## config.mk

```make
export PLATFORM = asap7
export DESIGN_NAME = carfield_mailbox_responder
export DESIGN_NICKNAME = d
export VERILOG_FILES = /design/src/rtl/carfield_mailbox_responder.sv
export SDC_FILE = /design/constraint.sdc
export NUM_CORES = 1
export LEC_CHECK = 0
export ABC_AREA = 1
export BUFFER_PORTS_ARGS = -buffer_cell BUFx2_ASAP7_75t_R
export CAP_MARGIN = 40
export CELL_PAD_IN_SITES_DETAIL_PLACEMENT = 0
export CELL_PAD_IN_SITES_GLOBAL_PLACEMENT = 1
export CORE_MARGIN = 1.5
export CORE_UTILIZATION = 40
export CORNER = BC
export CTS_CLUSTER_SIZE = 24
export DETAILED_ROUTE_END_ITERATION = 10
export PLACE_DENSITY = 0.8
export SYNTH_ARGS = -nofsm -noshare
export SYNTH_HDL_FRONTEND = slang
export SYNTH_SLANG_ARGS = --single-unit
```

## constraint.sdc

```tcl
# times in ps, capacitances in fF
create_clock -name clk_i -period 250 [get_ports clk_i]
set_clock_uncertainty 10 [all_clocks]
set_input_delay 37.5 -clock clk_i [delete_from_list [all_inputs] [get_ports clk_i]]
set_output_delay 37.5 -clock clk_i [all_outputs]
set_load 5 [all_outputs]
```

## src/rtl/carfield_mailbox_responder.sv

```systemverilog
// Target-side register responder for the Carfield inter-domain mailbox window.
// Each slot holds two data words, a doorbell and an interrupt enable; responses are one-deep.
module carfield_mailbox_responder #(
  parameter int unsigned          NumMbox   = 4,
  parameter int unsigned          AddrWidth = 48,
  parameter int unsigned          DataWidth = 32,
  parameter logic [AddrWidth-1:0] BaseAddr  = 'h40000000,
  parameter logic [AddrWidth-1:0] Size      = 'h00001000
) (
  input  logic                   clk_i,
  input  logic                   rst_ni,
  input  logic                   req_valid_i,
  output logic                   req_ready_o,
  input  logic [AddrWidth-1:0]   req_addr_i,
  input  logic                   req_write_i,
  input  logic [DataWidth-1:0]   req_wdata_i,
  input  logic [DataWidth/8-1:0] req_wstrb_i,
  output logic                   rsp_valid_o,
  input  logic                   rsp_ready_i,
  output logic [DataWidth-1:0]   rsp_rdata_o,
  output logic                   rsp_error_o,
  output logic [NumMbox-1:0]     irq_o
);

  localparam int unsigned SlotW   = (NumMbox > 1) ? $clog2(NumMbox) : 1;
  localparam int unsigned SlotHiW = AddrWidth - 5;

  if (DataWidth != 32) begin : gen_dw_check
    $error("carfield_mailbox_responder: DataWidth must be 32");
  end
  if (NumMbox < 1 || NumMbox > 64) begin : gen_num_check
    $error("carfield_mailbox_responder: NumMbox must be in 1..64");
  end
  if ((64'(NumMbox) << 5) > 64'(Size)) begin : gen_size_check
    $error("carfield_mailbox_responder: window too small for NumMbox slots");
  end
  if (Size == '0 || (Size & (Size - AddrWidth'(1))) != '0) begin : gen_pow2_check
    $error("carfield_mailbox_responder: Size must be a power of two");
  end

  typedef enum logic {StIdle, StResp} state_e;

  state_e               state_q, state_d;
  logic [DataWidth-1:0] data0_q [NumMbox];
  logic [DataWidth-1:0] data0_d [NumMbox];
  logic [DataWidth-1:0] data1_q [NumMbox];
  logic [DataWidth-1:0] data1_d [NumMbox];
  logic [NumMbox-1:0]   db_q, db_d, en_q, en_d, irq_q;
  logic [DataWidth-1:0] rdata_q, rdata_d, rd_val;
  logic                 error_q, error_d;

  logic [AddrWidth-1:0] offset;
  logic [SlotHiW-1:0]   slot_hi;
  logic [SlotW-1:0]     slot_sel;
  logic [2:0]           word;
  logic                 in_window, slot_ok, aligned, word_ok, dec_err;

  function automatic logic [DataWidth-1:0] merge_bytes(input logic [DataWidth-1:0]   old_val,
                                                       input logic [DataWidth-1:0]   new_val,
                                                       input logic [DataWidth/8-1:0] strb);
    logic [DataWidth-1:0] res;
    res = old_val;
    for (int b = 0; b < DataWidth / 8; b++) begin
      if (strb[b]) res[b*8 +: 8] = new_val[b*8 +: 8];
    end
    return res;
  endfunction

  // Subtract before comparing so BaseAddr+Size never has to be formed (no overflow).
  assign offset    = req_addr_i - BaseAddr;
  assign in_window = (req_addr_i >= BaseAddr) && (offset < Size);
  assign slot_hi   = offset[AddrWidth-1:5];
  assign slot_ok   = slot_hi < SlotHiW'(NumMbox);
  assign slot_sel  = slot_hi[SlotW-1:0];
  assign word      = offset[4:2];
  assign aligned   = (offset[1:0] == 2'b00);
  assign word_ok   = (word <= 3'd4);
  assign dec_err   = !(in_window && slot_ok && aligned && word_ok);

  always_comb begin
    rd_val = '0;
    case (word)
      3'd0:    rd_val = data0_q[slot_sel];
      3'd1:    rd_val = data1_q[slot_sel];
      3'd2:    rd_val = {{(DataWidth-1){1'b0}}, db_q[slot_sel]};
      3'd4:    rd_val = {{(DataWidth-1){1'b0}}, en_q[slot_sel]};
      default: rd_val = '0;
    endcase
  end

  always_comb begin
    state_d = state_q;
    data0_d = data0_q;
    data1_d = data1_q;
    db_d    = db_q;
    en_d    = en_q;
    rdata_d = rdata_q;
    error_d = error_q;
    unique case (state_q)
      StIdle: begin
        if (req_valid_i) begin
          state_d = StResp;
          error_d = dec_err;
          rdata_d = (dec_err || req_write_i) ? '0 : rd_val;
          if (req_write_i && !dec_err) begin
            case (word)
              3'd0: data0_d[slot_sel] = merge_bytes(data0_q[slot_sel], req_wdata_i, req_wstrb_i);
              3'd1: data1_d[slot_sel] = merge_bytes(data1_q[slot_sel], req_wdata_i, req_wstrb_i);
              3'd2: if (req_wstrb_i[0] && req_wdata_i[0]) db_d[slot_sel] = 1'b1;
              3'd3: if (req_wstrb_i[0] && req_wdata_i[0]) db_d[slot_sel] = 1'b0;
              3'd4: if (req_wstrb_i[0]) en_d[slot_sel] = req_wdata_i[0];
              default: ;
            endcase
          end
        end
      end
      StResp: begin
        if (rsp_ready_i) state_d = StIdle;
      end
      default: state_d = StIdle;
    endcase
  end

  always_ff @(posedge clk_i or negedge rst_ni) begin
    if (!rst_ni) begin
      state_q <= StIdle;
      data0_q <= '{default: '0};
      data1_q <= '{default: '0};
      db_q    <= '0;
      en_q    <= '0;
      irq_q   <= '0;
      rdata_q <= '0;
      error_q <= 1'b0;
    end else begin
      state_q <= state_d;
      data0_q <= data0_d;
      data1_q <= data1_d;
      db_q    <= db_d;
      en_q    <= en_d;
      // Built from next-state so the level appears together with the response.
      irq_q   <= db_d & en_d;
      rdata_q <= rdata_d;
      error_q <= error_d;
    end
  end

  assign req_ready_o = (state_q == StIdle);
  assign rsp_valid_o = (state_q == StResp);
  assign rsp_rdata_o = rdata_q;
  assign rsp_error_o = error_q;
  assign irq_o       = irq_q;

endmodule

```

==> flow_metrics.env, run 1 <==
export IMPL_numCtsBuffers=18
export IMPL_slew_viol_final=0
export IMPL_violations="setup timing"
export IMPL_start_util_pct=40.6
export IMPL_synth_seq_cells=302
export IMPL_grt_ovfl_total=0
export IMPL_wl_per_cell_um=2.18
export IMPL_end_kind="register"
export IMPL_grt_max_degree=57
export IMPL_fin_crit_ps=259
export IMPL_place_hpwl_um=4100
export IMPL_dr_first_iter_drc_count=287
export IMPL_drtAntennaViolNets=0
export IMPL_final_cell_area_sq_um=331
export IMPL_grt_pass1_vias=16100
export IMPL_fmax_mhz=3870
export IMPL_synthTopCellsByCount="354 x INVx1, 302 x DFFASRHQNx1, 291 x OAI21x1, 203 x NAND2x1, 160 x NAND2x2"
export IMPL_numPortBuffers=127
export IMPL_grt_pass1_wl_um=8750
export IMPL_std_cell_rows=94
export IMPL_place_gp_congestion=0.561
export IMPL_stdcell_count=2727
export IMPL_vias_per_cell=6.64
export IMPL_crit_path_max_fanout=7
export IMPL_hold_path_class="in -> reg"
export IMPL_synth_cell_area_sq_um=264
export IMPL_hold_viol=0
export IMPL_drv_cap=0
export IMPL_diodes=0
export IMPL_drc=0
export IMPL_syn_inst=1813
export IMPL_crit_type="reg -> reg"
export IMPL_dr_pass1_iters=4
export IMPL_syn_to_final_growth_pct=25.2
export IMPL_slew_limit_headroom_pct=58.1
export IMPL_fill_cells=3122
export IMPL_cp_data_required_time_ps=292
export IMPL_yosys_area_top_type_share_pct=43.3
export IMPL_placed_cells=2511
export IMPL_finalSetupTns_ps=-360
export IMPL_multi_input_area_sq_um=124
export IMPL_yosys_cell_count_top_type="INVx1"
export IMPL_clock_latency_ps=68
export IMPL_peakVddDrop_mv=5.98
export IMPL_ys_flop_type="DFFASRHQNx1"
export IMPL_setup_ws_ps=-8.54
export IMPL_async_flop_share_pct=100
export IMPL_synthDistinctLibCells=28
export IMPL_worst_slew_pin_slew_ps=134
export IMPL_syn_avg_cell_area_sq_um=0.146
export IMPL_cts_root_buf="BUFx8"
export IMPL_dpl_cell_area_sq_um=297
export IMPL_status="complete, but fails checks"
export IMPL_layout_nets=2568
export IMPL_cts_path_max_buffers=3
export IMPL_setup_viol=91
export IMPL_grtUsageTotal_pct=8.10
export IMPL_final_seq_area_sq_um=114
export IMPL_leakagePower_nw=227
export IMPL_routed_wl_um=5950
export IMPL_start_kind="register"
export IMPL_ios=128
export IMPL_rsz0062_at_grt="yes"
export IMPL_htree_levels=1
export IMPL_synth_top_area_cell="DFFASRHQNx1"
export IMPL_clkTransAtPathRegs_ps=15
export IMPL_power_density_nw_per_um2=8500
export IMPL_drive_gt1_share_pct=35.7
export IMPL_holdWs_ps=6.07
export IMPL_die_w_um=28.7
export IMPL_core_sq_um=651
export IMPL_fp_dieH_um=28.7
export IMPL_cts_tree="built"
export IMPL_vias=18100
export IMPL_dieArea_sq_um=824
export IMPL_synth_area_leaders="DFFASRHQNx1 43%, OAI21x1 13%, NAND2x2 8.8%"
export IMPL_cp_arrival_ps=300
export IMPL_ys_warn_count=1
export IMPL_clkSinkCount=302
export IMPL_ys_seq_area_share_pct=43.3
export IMPL_finalCritPeriodShare_pct=103
==> per-stage QoR <==
stage	util [%]	setup slack (ps)	total power, mW
2_1_floorplan	-	-21.1	1.23
3_3_place_gp	45.7	-9.63	1.36
3_5_place_dp	45.7	-10.8	1.36
4_1_cts	47.4	-2.24	2.83
5_1_grt	50.8	-17.5	2.89
6_report	50.8	-8.54	2.81
==> area by class of cell <==
class                   count  share of cell area [%]
multi-input cells        1055                    37.6
tie cells                 302                    4.00
clock buffers              27                    2.09
inverters                 357                    4.74
clock inverters             5                   0.212
repair buffers            443                    14.6
well taps                 236                    2.08
flip-flops and latches    302                    34.6
==> logic make-up after synthesis <==
kind of cell | Yosys count | synth area share (%)
compound gates | 554 | 25.1
buf+inv | 456 | 11.1
flops | 302 | 43.3
other cells | 1 | 0.0166
simple gates | 500 | 20.5
==> worst paths after layout <==
check,cells after the start,endpoint,from,slack [ps]
setup / recovery,11,data0_q[34]$_DFFE_PN0P_,rsp_valid_o$_DFF_PN0_,-9
hold / removal,5,data0_q[84]$_DFFE_PN0P_,req_wdata_i[20],6
setup reg to reg,11,data0_q[34]$_DFFE_PN0P_,rsp_valid_o$_DFF_PN0_,-9
hold reg to reg,3,data1_q[94]$_DFFE_PN0P_,data1_q[94]$_DFFE_PN0P_,37
max in group asynchronous,5,data0_q[60]$_DFFE_PN0P_,rst_ni,160
min in group asynchronous,5,rsp_rdata_o[6]$_DFFE_PN0P_,rst_ni,10
==> layout by cell type (no fill, tap or decap), types with 31 or more instances in the layout <==
cell type | synthesis | layout
BUFx2 | 47 | 175
BUFx3 | 3 | 154
OA21x2 | 100 | 100
NAND2x1 | 203 | 140
BUFx6f | 24 | 64
NOR2x1 | 36 | 33
OAI21x1 | 291 | 291
TIEHIx1 | 1 | 302
AO21x1 | 40 | 40
AOI22x1 | 31 | 31
AOI221x1 | 31 | 31
NAND2x2 | 160 | 224
AO22x1 | 33 | 33
DFFASRHQNx1 | 302 | 302
BUFx12f | 24 | 37
AND2x2 | 64 | 64
INVx1 | 354 | 354
==> flip-flops by register name, indices dropped and copies added (netlist names) <==
name         count
irq_o            4
rsp_valid_o      1
rsp_rdata_o     32
data0_q        128
en_q             4
rsp_error_o      1
data1_q        128
db_q             4
==> per-layer routing <==
metal / global-route usage [%] / routed length [um] / vias to the layer above
M3: 17.1 / 3070 / 984
M5: 1.21 / 113 / 0
M4: 1.22 / 562 / 108
M1: - / - / 6726
M7: 0 / 0 / -
M6: 0 / 0 / 0
M2: 19.8 / 2200 / 10300
==> report_power, final <==
part / leakage, nW / switching [mW] / internal (mW)
clock network: 7.23 / 0.678 / 0.786
logic: 189 / 0.247 / 0.0992
registers: 30.3 / 0.00104 / 1.00
==> critical path, cell delays in order, from the launching register on <==
cell         delay (ps)
DFFASRHQNx1          50
NAND2x2              13
NOR3x1               10
NAND2x1              11
NOR2x1               17
NAND3x2              20
NOR2x2               23
BUFx6f               18
NAND2x2              22
BUFx6f               23
NAND2x1               9
OAI21x1               6
==> repair_timing <==
item | in CTS | in global routing
hold buffers | 46 | 0
setup endpoints to repair | 45 | 249
resized for setup | 6 | 168
setup buffers | 3 | 121
endpoints found under the hold margin | 338 | 0
gates cloned | 0 | 17
pin swaps | 3 | 42
Power figures use the tool's default switching activity.
==> inputs of run 2 (changes only) <==
PLACE_DENSITY = 0.81   (was 0.8)
==> run 2 against run 1 <==
The flow still finishes with violations (setup timing). Flip-flop and latch count unchanged. Global-route usage increased by 0.10 points. Non-clock buffer count up 21. Total power shrank 1.7%. Final area grew 1.1%. First-iteration DRC count increased by 13%. Worst hold slack lost 1.7 ps.
==> flow_metrics.env, run 2 (same netlist as run 1, synthesis figures left out) <==
export IMPL_place_gp_congestion=0.572
export IMPL_fin_crit_ps=256
export IMPL_routed_wl_um=6050
export IMPL_crit_type="reg -> reg"
export IMPL_final_cell_mix="354 x INVx1, 302 x DFFASRHQNx1, 302 x TIEHIx1, 291 x OAI21x1, 234 x NAND2x2"
export IMPL_layout_commonest_cell="INVx1"
export IMPL_grtUsageTotal_pct=8.20
export IMPL_grt_ovfl_total=0
export IMPL_clkSinkCount=302
export IMPL_numCtsBuffers=17
export IMPL_syn_to_final_growth_pct=26.6
export IMPL_vias=18300
export IMPL_fmax_mhz=3910
export IMPL_grt_pass1_vias=16100
export IMPL_crit_buf_inv=2
export IMPL_cp_data_required_time_ps=292
export IMPL_end_kind="register"
export IMPL_drtAntennaViolNets=0
export IMPL_dr_first_iter_drc_count=324
export IMPL_grt_pass1_wl_um=8800
export IMPL_drive_gt1_share_pct=36.5
export IMPL_cp_top_family="simple AND/OR/NAND/NOR gates"
export IMPL_path_cells="NAND2x2 > NOR3x1 > NAND2x1 > NOR2x1 > NAND3x2 > NOR2x2 > NAND2x2 > BUFx6f > BUFx12f > NAND2x1 > OAI21x1"
export IMPL_start_util_pct=40.6
export IMPL_cp_arrival_ps=297
export IMPL_peakVddDrop_mv=5.47
export IMPL_violations="setup timing"
export IMPL_power_density_nw_per_um2=8270
export IMPL_cts_tree="built"
export IMPL_setup_viol=83
export IMPL_diodes=0
export IMPL_cts_path_max_buffers=3
export IMPL_max_stage_delay_ps=50
export IMPL_drc=0
export IMPL_slew_viol_final=0
export IMPL_vias_per_cell=6.65
export IMPL_holdWs_ps=4.40
export IMPL_ios=128
export IMPL_hold_path_class="in -> reg"
export IMPL_place_ws_ps=-11.5
export IMPL_numPortBuffers=127
export IMPL_rsz0062_at_grt="yes"
export IMPL_critPathSlowestCell="DFFASRHQNx1"
export IMPL_leakagePower_nw=237
export IMPL_hold_viol=0
export IMPL_grt_max_degree=61
export IMPL_setup_ws_ps=-5.59
export IMPL_clock_latency_ps=68
export IMPL_slew_limit_headroom_pct=46.3
export IMPL_htree_levels=1
export IMPL_crit_path_max_fanout=7
export IMPL_clkTransAtPathRegs_ps=17
export IMPL_cts_root_buf="BUFx8"
export IMPL_finalCritPeriodShare_pct=102
export IMPL_place_hpwl_um=4070
export IMPL_worst_slew_pin_slew_ps=172
export IMPL_core_sq_um=651
export IMPL_std_cell_rows=94
export IMPL_layout_nets=2587
export IMPL_wl_per_cell_um=2.20
export IMPL_fp_dieH_um=28.7
export IMPL_drv_cap=0
export IMPL_start_kind="register"
export IMPL_dr_pass1_iters=4
export IMPL_die_w_um=28.7
export IMPL_fill_cells=3109
export IMPL_status="complete, but fails checks"
export IMPL_dieArea_sq_um=824
[run 2: cell type report]
cell class	count	area [sq um]	share of cell area (%)
multi-input cells	1054	125	37.3
flip-flops and latches	302	114	34.2
repair buffers	464	52.1	15.6
inverters	357	15.7	4.68
tie cells	302	13.2	3.95
clock buffers	28	6.93	2.07
well taps	236	6.88	2.06
clock inverters	2	0.219	0.0654
[run 2: where the power goes]
| group | leakage [nW] | total [mW] | internal [mW] | switching (mW) |
|---|---|---|---|---|
| clock | 6.93 | 1.42 | 0.776 | 0.646 |
| sequential | 30.3 | 1.00 | 1.00 | 0.00105 |
| combinational | 200 | 0.342 | 0.0950 | 0.246 |
| total | 237 | 2.76 | 1.87 | 0.894 |
[run 2: timing repair]
action,in CTS,in global routing
hold buffers,39,1
hold endpoints to repair,334,5
endpoints found under the setup margin,76,256
pin swaps,18,64
resized for setup,36,178
gates cloned,3,19
setup buffers,10,148
[run 2: worst register-to-register path: cells and delay by family, from the launching register on]
family          cells  stage delay, ps
simple gates        8             140
buf+inv             2              35
flops               1              50
compound gates      1               7
[run 2: final timing paths]
kind	endpoint	cells after the start	start	slack (ps)
max in group asynchronous	db_q[0]$_DFF_PN0_	5	rst_ni	145
hold / removal	rsp_rdata_o[0]$_DFFE_PN0P_	4	req_write_i	4
setup reg to reg	data1_q[59]$_DFFE_PN0P_	11	rsp_valid_o$_DFF_PN0_	-6
min in group asynchronous	data1_q[74]$_DFFE_PN0P_	5	rst_ni	12
setup / recovery	data1_q[59]$_DFFE_PN0P_	11	rsp_valid_o$_DFF_PN0_	-6
hold reg to reg	data1_q[36]$_DFFE_PN0P_	3	data1_q[36]$_DFFE_PN0P_	37
[run 2: per-stage QoR]
stage / power, mW / cells / utilization [%] / setup TNS [ps] / area [sq um]
floorplan: 1.23 / 2114 / - / -4770 / 279
global placement: 1.35 / 2497 / 45.5 / -545 / 296
detailed placement: 1.35 / 2497 / 45.5 / -582 / 296
CTS: 2.78 / 2579 / 47.6 / -97.9 / 310
global route: 2.85 / 2745 / 51.4 / -2367 / 334
finish: 2.76 / 2745 / 51.4 / -144 / 334
[run 2: per-layer routing]
| metal | part of all wire (%) | routed length, um | track usage, % |
|---|---|---|---|
| M2 | 36 | 2200 | 19.4 |
| M3 | 53 | 3180 | 17.9 |
| M4 | 9.5 | 572 | 1.30 |
| M5 | 1.6 | 94 | 1.08 |
| M6 | 0 | 0 | 0 |
| M7 | 0 | 0 | 0 |
==> inputs of run 3 (changes only) <==
CORE_UTILIZATION = 46   (was 40)
PLACE_DENSITY = 0.89   (was 0.81)
==> run 3 against run 2 <==
Critical path type unchanged. Largest cell class unchanged. The flow still finishes with violations (setup timing). Die area down 12%. Sequential share of layout area up 0.41 points. Core utilization rose by 6.8 points.
==> flow_metrics.env, run 3 (same netlist as run 1, synthesis figures left out) <==
export IMPL_critPathMostFrequentCell="NAND2x2"
export IMPL_grt_pass1_wl_um=8800
export IMPL_critPathSlowestCell="DFFASRHQNx1"
export IMPL_max_stage_delay_ps=50
export IMPL_seqPwrFrac_pct=37.4
export IMPL_grt_max_degree=60
export IMPL_diodes=0
export IMPL_p_sw_share_pct=33.7
export IMPL_place_hpwl_um=3970
export IMPL_setup_viol=223
export IMPL_netSwitchingPower_mw=0.902
export IMPL_drtAntennaViolNets=0
export IMPL_end_kind="register"
export IMPL_start_kind="register"
export IMPL_layout_nets=2566
export IMPL_core_sq_um=568
export IMPL_cts_tree="built"
export IMPL_final_cell_mix="354 x INVx1, 302 x DFFASRHQNx1, 302 x TIEHIx1, 291 x OAI21x1, 247 x NAND2x2"
export IMPL_clock_latency_ps=68
export IMPL_leakagePower_nw=232
export IMPL_rsz0062_at_grt="yes"
export IMPL_drc=0
export IMPL_dieArea_sq_um=727
export IMPL_peakVddDrop_mv=6.17
export IMPL_grt_pass1_vias=16600
export IMPL_status="complete, but fails checks"
export IMPL_power_density_nw_per_um2=8110
export IMPL_intPower_mw=1.78
export IMPL_crit_type="reg -> reg"
export IMPL_wl_per_cell_um=2.19
export IMPL_dr_pass1_iters=4
export IMPL_cp_arrival_ps=302
export IMPL_worst_slew_pin_slew_ps=101
export IMPL_cts_root_buf="BUFx8"
export IMPL_numCtsBuffers=17
export IMPL_path_cells="NAND2x2 > NOR3x1 > NAND2x1 > NOR2x1 > NAND3x2 > NOR2x2 > BUFx3 > NAND2x2 > BUFx6f > BUFx6f > NAND2x2 > OAI21x1"
export IMPL_setup_ws_ps=-12.9
export IMPL_fin_crit_ps=263
export IMPL_numPortBuffers=127
export IMPL_placed_cells=2444
export IMPL_slew_viol_final=0
export IMPL_crit_path_max_fanout=6
export IMPL_drv_cap=0
export IMPL_place_ws_ps=-13.6
export IMPL_clkTransAtPathRegs_ps=14
export IMPL_syn_to_final_growth_pct=25.1
export IMPL_std_cell_rows=88
export IMPL_cts_path_max_buffers=3
export IMPL_ios=128
export IMPL_fill_cells=2543
export IMPL_dr_first_iter_drc_count=189
export IMPL_fp_dieH_um=27.0
export IMPL_layout_commonest_cell="INVx1"
export IMPL_worstRegToRegCells=12
export IMPL_vias=18100
export IMPL_slew_limit_headroom_pct=68.3
export IMPL_vias_per_cell=6.81
export IMPL_fmax_mhz=3800
export IMPL_stdcell_count=2662
export IMPL_cp_data_required_time_ps=290
export IMPL_final_util_pct=58.1
export IMPL_clkSinkCount=302
export IMPL_place_gp_congestion=0.570
export IMPL_grtUsageTotal_pct=9.13
export IMPL_drive_gt1_share_pct=36.5
export IMPL_start_util_pct=46.5
export IMPL_finalSetupTns_ps=-1283
export IMPL_p_clk_share_pct=49.9
export IMPL_violations="setup timing"
export IMPL_finalCritPeriodShare_pct=105
export IMPL_htree_levels=1
export IMPL_comb_power_share_pct=12.7
export IMPL_die_w_um=27.0
export IMPL_grt_ovfl_total=0
export IMPL_hold_viol=0
export IMPL_routed_wl_um=5820
export IMPL_hold_path_class="in -> async"
## run 3: cell types whose count changed in the layout (fill, tap and decap cells not counted), moves of 2 or more
cell	delta
BUFx3	-36
NAND2x1	-13
NAND2x2	+13
BUFx6f	+12
BUFx4	+4
BUFx12	-3
BUFx12f	-3
BUFx4f	+3
BUFx24	-2
## run 3: path summary, 6_finish.rpt
| path | from | end | slack (ps) |
|---|---|---|---|
| max in group asynchronous | rst_ni | data0_q[71]$_DFFE_PN0P_ | 133 |
| worst min register to register | data1_q[122]$_DFFE_PN0P_ | data1_q[122]$_DFFE_PN0P_ | 37 |
| worst min-delay path | rst_ni | data1_q[87]$_DFFE_PN0P_ | 5 |
| worst max register to register | rsp_valid_o$_DFF_PN0_ | data0_q[105]$_DFFE_PN0P_ | -13 |
| min in group clk_i | req_wdata_i[8] | data1_q[104]$_DFFE_PN0P_ | 5 |
| worst max-delay path | rsp_valid_o$_DFF_PN0_ | data0_q[105]$_DFFE_PN0P_ | -13 |
## run 3: area by class of cell
class,instances,area (sq um),share of cell area (%)
inverter,357,15.7,4.74
timing repair buffer,443,49.6,15.0
clock buffer,23,5.98,1.81
multi-input combinational,1054,126,38.0
tap,176,5.13,1.55
clock inverter,5,0.714,0.216
sequential,302,114,34.6
tie,302,13.2,4.00
## run 3: what timing repair did
item / 4_1_cts / 5_1_grt
cloned: 6 / 15
hold buffers: 41 / 0
pin swaps: 22 / 51
setup endpoints to repair: 193 / 261
resized for setup: 71 / 148
setup buffers: 47 / 80
endpoints found under the hold margin: 304 / 0
## run 3: critical path, delay by kind of cell, from the launching register on
family	cells	cell delay, ps
buf+inv	3	56
flops	1	50
compound gates	1	6
simple gates	8	110
## run 3: power by group through the flow
| stage | logic [mW] | clock network, mW | registers [mW] |
|---|---|---|---|
| after CTS | 0.335 | 1.35 | 1.00 |
| final | 0.340 | 1.34 | 1.00 |
| after global placement | 0.317 | 0 | 1.03 |
| after floorplan | 0.199 | 0 | 1.03 |
| after detailed placement | 0.318 | 0 | 1.03 |
| after global routing | 0.357 | 1.40 | 0.999 |
## run 3: per-stage QoR
stage	hold slack [ps]	area, sq um	power (mW)
3_5_place_dp	35.7	295	1.35
6_report	5.10	330	2.68
5_1_grt	1.97	330	2.75
4_1_cts	2.39	313	2.68
3_3_place_gp	35.5	295	1.34
2_1_floorplan	10.6	279	1.23
## run 3: layer usage
layer  track usage, %  share of wire [%]  wire, um  vias up
M1                  -                  -         -     6718
M7                  0               0.10         6        -
M2               21.6                 35      2010    10200
M4               1.56                 11       662      118
M5               1.40                2.1       121        2
M6                  0                  0         0        2
M3               19.6                 52      3010     1100
